===== config.mk =====
export PLATFORM = ihp-sg13g2
export DESIGN_NAME = entrada_din
export DESIGN_NICKNAME = d
export VERILOG_FILES = /design/src/rtl/entrada_din.sv
export SDC_FILE = /design/constraint.sdc
export NUM_CORES = 1
export LEC_CHECK = 0
export BUFFER_PORTS_ARGS = -buffer_cell sg13g2_buf_4
export CAP_MARGIN = 20
export CORE_AREA = 20 20 123 116
export CTS_CLUSTER_DIAMETER = 120
export CTS_CLUSTER_SIZE = 7
export DETAILED_ROUTE_END_ITERATION = 8
export DIE_AREA = 0 0 143 136
export GPL_TIMING_DRIVEN = 0
export PLACE_DENSITY = 0.8
export SYNTH_ARGS = -nofsm -noshare
export SYNTH_HDL_FRONTEND = slang
export SYNTH_SLANG_ARGS = --single-unit

===== constraint.sdc =====
create_clock -name clock -period 1.1 [get_ports clock]
set_input_delay 0.055 -clock clock [delete_from_list [all_inputs] [get_ports clock]]
set_output_delay 0.055 -clock clock [all_outputs]
set_load 0.02 [all_outputs]

===== src/rtl/entrada_din.sv =====
// Switch/pushbutton entry port: debounces the active-low entry key and, on each
// press, queues the synchronized switch value for the processor's din handshake.
module entrada_din #(
    parameter int SW_W       = 8,
    parameter int DATA_W     = 16,
    parameter int DEPTH      = 4,
    parameter int DEB_CYCLES = 4
) (
    input  logic                       clock,
    input  logic                       reset,
    input  logic [SW_W-1:0]            sw,
    input  logic                       key_n,
    input  logic                       clr_ovf,
    output logic [DATA_W-1:0]          din,
    output logic                       din_valid,
    input  logic                       din_ready,
    output logic [$clog2(DEPTH):0]     count,
    output logic                       full,
    output logic                       overflow
);

    localparam int PTR_W  = $clog2(DEPTH);
    localparam int CNT_W  = PTR_W + 1;
    localparam int DCNT_W = (DEB_CYCLES > 1) ? $clog2(DEB_CYCLES) : 1;

    logic              key_meta_reg;
    logic              k_s_reg;
    logic [SW_W-1:0]   sw_meta_reg;
    logic [SW_W-1:0]   sw_s_reg;
    logic              deb_reg;
    logic [DCNT_W-1:0] dcnt_reg;

    logic [PTR_W-1:0]  wr_ptr_reg;
    logic [PTR_W-1:0]  rd_ptr_reg;
    logic [CNT_W-1:0]  count_reg;
    logic              overflow_reg;
    logic [DATA_W-1:0] mem [DEPTH];

    logic deb_done;
    logic press;
    logic pop;
    logic push;
    logic drop;

    // Two-flop synchronizers, then a level debouncer on the key.
    always_ff @(posedge clock or posedge reset) begin
        if (reset) begin
            key_meta_reg <= 1'b1;
            k_s_reg      <= 1'b1;
            sw_meta_reg  <= '0;
            sw_s_reg     <= '0;
            deb_reg      <= 1'b1;
            dcnt_reg     <= '0;
        end else begin
            key_meta_reg <= key_n;
            k_s_reg      <= key_meta_reg;
            sw_meta_reg  <= sw;
            sw_s_reg     <= sw_meta_reg;
            if (k_s_reg == deb_reg) begin
                dcnt_reg <= '0;
            end else if (deb_done) begin
                deb_reg  <= k_s_reg;
                dcnt_reg <= '0;
            end else begin
                dcnt_reg <= dcnt_reg + 1'b1;
            end
        end
    end

    assign deb_done  = (dcnt_reg == DCNT_W'(DEB_CYCLES - 1));
    // Press fires on the same edge that the debounced level falls.
    assign press     = deb_reg && !k_s_reg && deb_done;

    assign din_valid = (count_reg != '0);
    assign full      = (count_reg == CNT_W'(DEPTH));
    assign pop       = din_valid && din_ready;
    assign push      = press && (!full || pop);
    assign drop      = press && !push;

    always_ff @(posedge clock) begin
        if (push) begin
            mem[wr_ptr_reg] <= DATA_W'(sw_s_reg);
        end
    end

    always_ff @(posedge clock or posedge reset) begin
        if (reset) begin
            wr_ptr_reg   <= '0;
            rd_ptr_reg   <= '0;
            count_reg    <= '0;
            overflow_reg <= 1'b0;
        end else begin
            if (push) begin
                wr_ptr_reg <= wr_ptr_reg + 1'b1;
            end
            if (pop) begin
                rd_ptr_reg <= rd_ptr_reg + 1'b1;
            end
            if (push && !pop) begin
                count_reg <= count_reg + 1'b1;
            end else if (pop && !push) begin
                count_reg <= count_reg - 1'b1;
            end
            // A dropped press outranks a simultaneous clear.
            if (drop) begin
                overflow_reg <= 1'b1;
            end else if (clr_ovf) begin
                overflow_reg <= 1'b0;
            end
        end
    end

    assign din      = din_valid ? mem[rd_ptr_reg] : '0;
    assign count    = count_reg;
    assign overflow = overflow_reg;

endmodule

# Word level (Yosys, flattened, before mapping)
# Memories as Yosys holds them, arrays and structs flattened.
# Index checks and enable logic that the tools add are counted.
[totals] ff_bits=29 mem_bits_rw=32 in_bits=13 out_inout_bits=22 word_cells=45 n_memories=1
[mem_list] name="mem" depth=4 word_bits=8 rd=1 rd_clocked_by_memory_dff=0 wr=1 line_no="37" text="logic [DATA_W-1:0] mem [DEPTH];"
[classes] n_addsub=5 eq_ne=3 mux=9 bitwise_logic=1 n_reduce_logical=16
[ops] op="2-to-1 mux 16 bit" n=1
[ops] op="logical AND 1 bit" n=7
[ops] op="adder 2 x 1 -> 2 bit, second input constant" n=3
[ops] op="2-to-1 mux 3 bit" n=2
[ops] op="logical NOT 1 bit" n=4
[ops] op="2-to-1 mux 1 bit" n=4
[ops] op="2-to-1 mux 2 bit" n=2
[ops] op="nonzero test 2 bit" n=2
[ops] op="adder 3 x 1 -> 3 bit, second input constant" n=1
[ops] op="== test 3 bit, second input constant" n=1
[ops] op="nonzero test 3 bit" n=1
[ops] op="subtractor 3 x 1 -> 3 bit, second input constant" n=1
[ops] op="== test 2 bit, second input constant" n=1
[ops] op="AND reduction 2 bit" n=1
[ops] op="== test 1 bit" n=1
[ops] op="logical OR 1 bit" n=1
[ops] op="NOT 1 bit" n=1

# Depth between registers and ports, before layout
[depth] ltp_word=8 mapped_depth=6 mapped_depth_nobuf=4

# Worst setup path after synthesis
# OpenSTA, ideal clock, no wires.
[synth_timing] kind="register to register" from="register count_reg[1], in the netlist count[1]" to="memory mem[3][0] in the netlist's numbering" setup_ns=0.122 arrival_time_ns=0.953 required_time_ns=0.978 setup_slack_ns=0.025 stages_incl_launch_ff=7 path_buffers=2 synth_period_minus_slack_ns=1.075 path_cell_list="dfrbpq_1 > nor2_1 > nand3_1 > buf_1 > and4_1 > buf_8 > mux2_1"
[synth_between] elab_chain_cells=6 word_cells_on_any_way=8 classes_between="eq/ne (1); mux (2); reduce/logical (5)"
[synth_lines] item="start: declaration" line_no="35" text="logic [CNT_W-1:0] count_reg;"
[synth_lines] item="start signal: assignment" line_no="100" text="count_reg <= count_reg + 1'b1;"
[synth_lines] item="start signal: assignment" line_no="102" text="count_reg <= count_reg - 1'b1;"
[synth_lines] item="== test 3 bit or nonzero test 3 bit (tied branches)" line_no="75, 74"
[synth_lines] item="logical NOT 1 bit or logical AND 1 bit (tied branches)" line_no="77, 76"
[synth_lines] item="logical OR 1 bit (*)" line_no="77" text="assign push = press && (!full || pop);"
[synth_lines] item="logical AND 1 bit (*)" line_no="77"
[synth_lines] item="2-to-1 mux 1 bit (*)" line_no="81" text="if (push) begin"
[synth_lines] item="2-to-1 mux 1 bit (implied by the code) (*)" line_no="82" text="mem[wr_ptr_reg] <= DATA_W'(sw_s_reg);"
[synth_lines] item="end: declaration" line_no="37"
# Mark *: on every way between the ends. The rest lies on a longest branch, timed or not.

# Worst setup path after layout
[layout_timing] from="register rd_ptr_reg[0]" to="output port din[7]"
[layout_between] elab_chain_cells=2
[layout_lines] item="start: declaration" line_no="34" text="logic [PTR_W-1:0] rd_ptr_reg;"
[layout_lines] item="start signal: assignment" line_no="97" text="rd_ptr_reg <= rd_ptr_reg + 1'b1;"
[layout_lines] item="memory read (4 x 8 bit)"
[layout_lines] item="2-to-1 mux 16 bit" line_no="113" text="assign din = din_valid ? mem[rd_ptr_reg] : '0;"
[layout_lines] item="end: declaration" line_no="14" text="output logic [DATA_W-1:0] din,"
# No other way between the ends.

==> results.json <==
{
  "path_max_fanout": 2,
  "worst_case_clock_skew_ns": 0.00174,
  "drt-vias-per-instance": 5.29,
  "ff_latch_area_um2": 3000,
  "drt-initial-drc-count": 66,
  "largest_net_degree_at_the_start_of_global_routing": 17,
  "cp_data_arrival_time_ns": 1.03,
  "crit_path_end_kind": "primary output",
  "wl_per_cell_um": 24.5,
  "clock_path_buffers": 2,
  "antenna_violating_nets_post_route": 0,
  "grt_pass1_vias": 1759,
  "avg_cell_area_syn_um2": 25.5,
  "timing.max_cap.violations": 0,
  "sequential_to_total_area_share_from_yosys_stat_pct": 64.1,
  "synthesis.instances": 183,
  "ys_warn_count": 1,
  "gp_routability_congestion": 0.489,
  "global_route.overflow_total": 0,
  "tritoncts_num_sinks": 61,
  "timing.critical_path.required_ns": 1.04,
  "cts.reportedPaths.clkPinSlew_ns": 0.03,
  "initial_utilization_pct": 50.0,
  "drv_slew": 0,
  "power_density_nw_per_um2": 1100,
  "antenna_found_initial": 0,
  "layout_min_cycle_time_ns": 1.09,
  "fp.coreArea_um2": 9320,
  "hold_path.class": "input port to asynchronous set/reset pin",
  "cts.root.buffer_cell": "buf_4",
  "most_frequent_standard_cell_in_the_layout_excluding_fill_and_tap_cells": "dfrbpq_1",
  "grt_pass1_wl_mm": 11.5,
  "timing_hold_violations_final": 0,
  "design.portCount": 35,
  "fp-row-count": 24,
  "leading_cell_types_in_the_layout_fill_and_taps_excluded": "dfrbpq_1 (56), mux2_1 (32), tiehi (32)",
  "worst_slew_pin_slew_ns": 0.279,
  "fraction_of_layout_instances_using_a_drive_strength_above_1_pct": 24.3,
  "die_footprint_um2": 19400,
  "detailedPlacementHpwl_mm": 5.07,
  "clock_tree_from_tritoncts": "built",
  "cp-start-kind": "flop",
  "worst_hold_slack_ns": 0.0606,
  "dr.pass1.iters": 4,
  "die_x_um": 143,
  "diodes": 0,
  "leakagePower_nw": 244,
  "largest_reg_flops": 32,
  "maxClockFrequency_ghz": 0.920,
  "insertion_delay_ns": 0.33,
  "postSynthRegisterBits": 61,
  "tap-cell-count": 0,
  "port-buffer-count": 26,
  "status": "complete, but fails checks",
  "htree_levels": 4,
  "vdd_drop_max_v": 0.00708,
  "syn_area_um2": 4660,
  "drt_drc_violations_left": 0,
  "timing.max_slew.rel_slack_pct": 88.9,
  "setup.worst_path.class": "flop to primary output",
  "fanout_violations": 1,
  "num_vias": 1586,
  "area_growth_pct": 34.4,
  "fillerInstances": 408,
  "synth_top_flop_cell": "dfrbpq_1",
  "cts_made_buffers": 17,
  "yosysUniqueCellTypes": 31,
  "setup-violations-final": 0,
  "layout_nets": 312,
  "tns_ns": 0,
  "period_utilization_post_route_pct": 98.8,
  "violations": "max-fanout violations",
  "rsz0062_at_grt": "yes",
  "route.final.wire_length_mm": 7.34,
  "die_height_um": 136,
  "groute.usage.overall_pct": 5.69,
  "multiInputGateArea_um2": 1480
}
==> critical path: stages, from the launching register on <==
cell and delay [ns]:
dfrbpq_2 0.21, buf_4 0.12, mux4_1 0.22, nor2b_2 0.08, buf_4 0.08
==> where the power goes <==
part           internal, mW  switching, mW
Combinational         0.908          0.384
Sequential             3.68          0.227
Clock                  1.10          0.594
Total                  5.69           1.21
==> stage by stage <==
stage | worst slack (ns) | util (%) | power [mW] | std cells | cell area [um^2]
finish | 0.0135 | 67.2 | 6.89 | 300 | 6260
detailed placement | -0.0961 | 57.8 | 4.99 | 257 | 5390
CTS | -0.0501 | 66.4 | 6.91 | 294 | 6180
floorplan | 0.0252 | - | 4.72 | 221 | 4940
global placement | -0.0282 | 57.0 | 4.91 | 247 | 5310
global route | -0.0579 | 67.2 | 7.13 | 300 | 6260
==> synthesized netlist by cell type (all sizes together) (2+ instances only) <==
master,number,area share [%]
xnor2,5,1.6
and2,3,0.58
nand3b,2,0.54
nand4,3,0.70
a21oi,2,0.39
mux4,8,6.5
nor3,3,0.58
dfrbpq,61,64
mux2,33,13
nor2,6,1.0
nor2b,9,1.8
buf,16,3.3
nand2,3,0.54
o21ai,6,1.2
nand3,4,0.78
inv,9,1.1
nand2b,3,0.70
==> cell type report <==
class                           instances  area share (%)
Clock buffer                           17            6.26
Inverter                                9           0.811
Tie cell                               40            4.63
Timing Repair Buffer                   62            14.4
Sequential cell                        61            47.9
Multi-Input combinational cell         95            23.7
Clock inverter                          3           0.261
Buffer                                 13            2.14
==> metal layers <==
| layer | global-route usage [%] | routed length [um] | up-vias | part of all wire [%] |
|---|---|---|---|---|
| Metal3 | 8.45 | 2880 | 14 | 39 |
| Metal2 | 15.1 | 4370 | 689 | 60 |
| Metal1 | - | - | 881 | - |
| Metal5 | 0 | 0 | - | 0 |
| Metal4 | 0 | 85 | 2 | 1.2 |
==> path summary, 6_finish.rpt <==
| path | from | to | slack (ns) | cells after the start |
|---|---|---|---|---|
| setup / recovery | rd_ptr_reg[0] | din[7] | 0.01 | 4 |
| hold / removal | reset | sw_s_reg[7] | 0.06 | 3 |
| setup reg to reg | deb_reg | mem[3][7] | 0.04 | 6 |
| hold reg to reg | sw_meta_reg[3] | sw_s_reg[3] | 0.19 | 0 |
| max in group asynchronous | reset | sw_meta_reg[3] | 0.57 | 5 |
| min in group clock | sw_meta_reg[3] | sw_s_reg[3] | 0.19 | 0 |
==> cell families after synthesis <==
group                  synth area share, %
AO/OA/AOI/OAI                         2.14
XOR/XNOR                              1.87
buffers and inverters                 4.40
flip-flops                            64.1
multiplexers                          19.4
other                                0.311
AND/OR/NAND/NOR                       7.75
==> what timing repair did <==
action,4_1_cts,5_1_grt
endpoints found under the hold margin,11,0
setup buffers,7,8
hold buffers,11,0
setup endpoints to repair,42,41
gates resized for setup,26,11
pin swaps,2,5
Power figures use the tool's default switching activity.
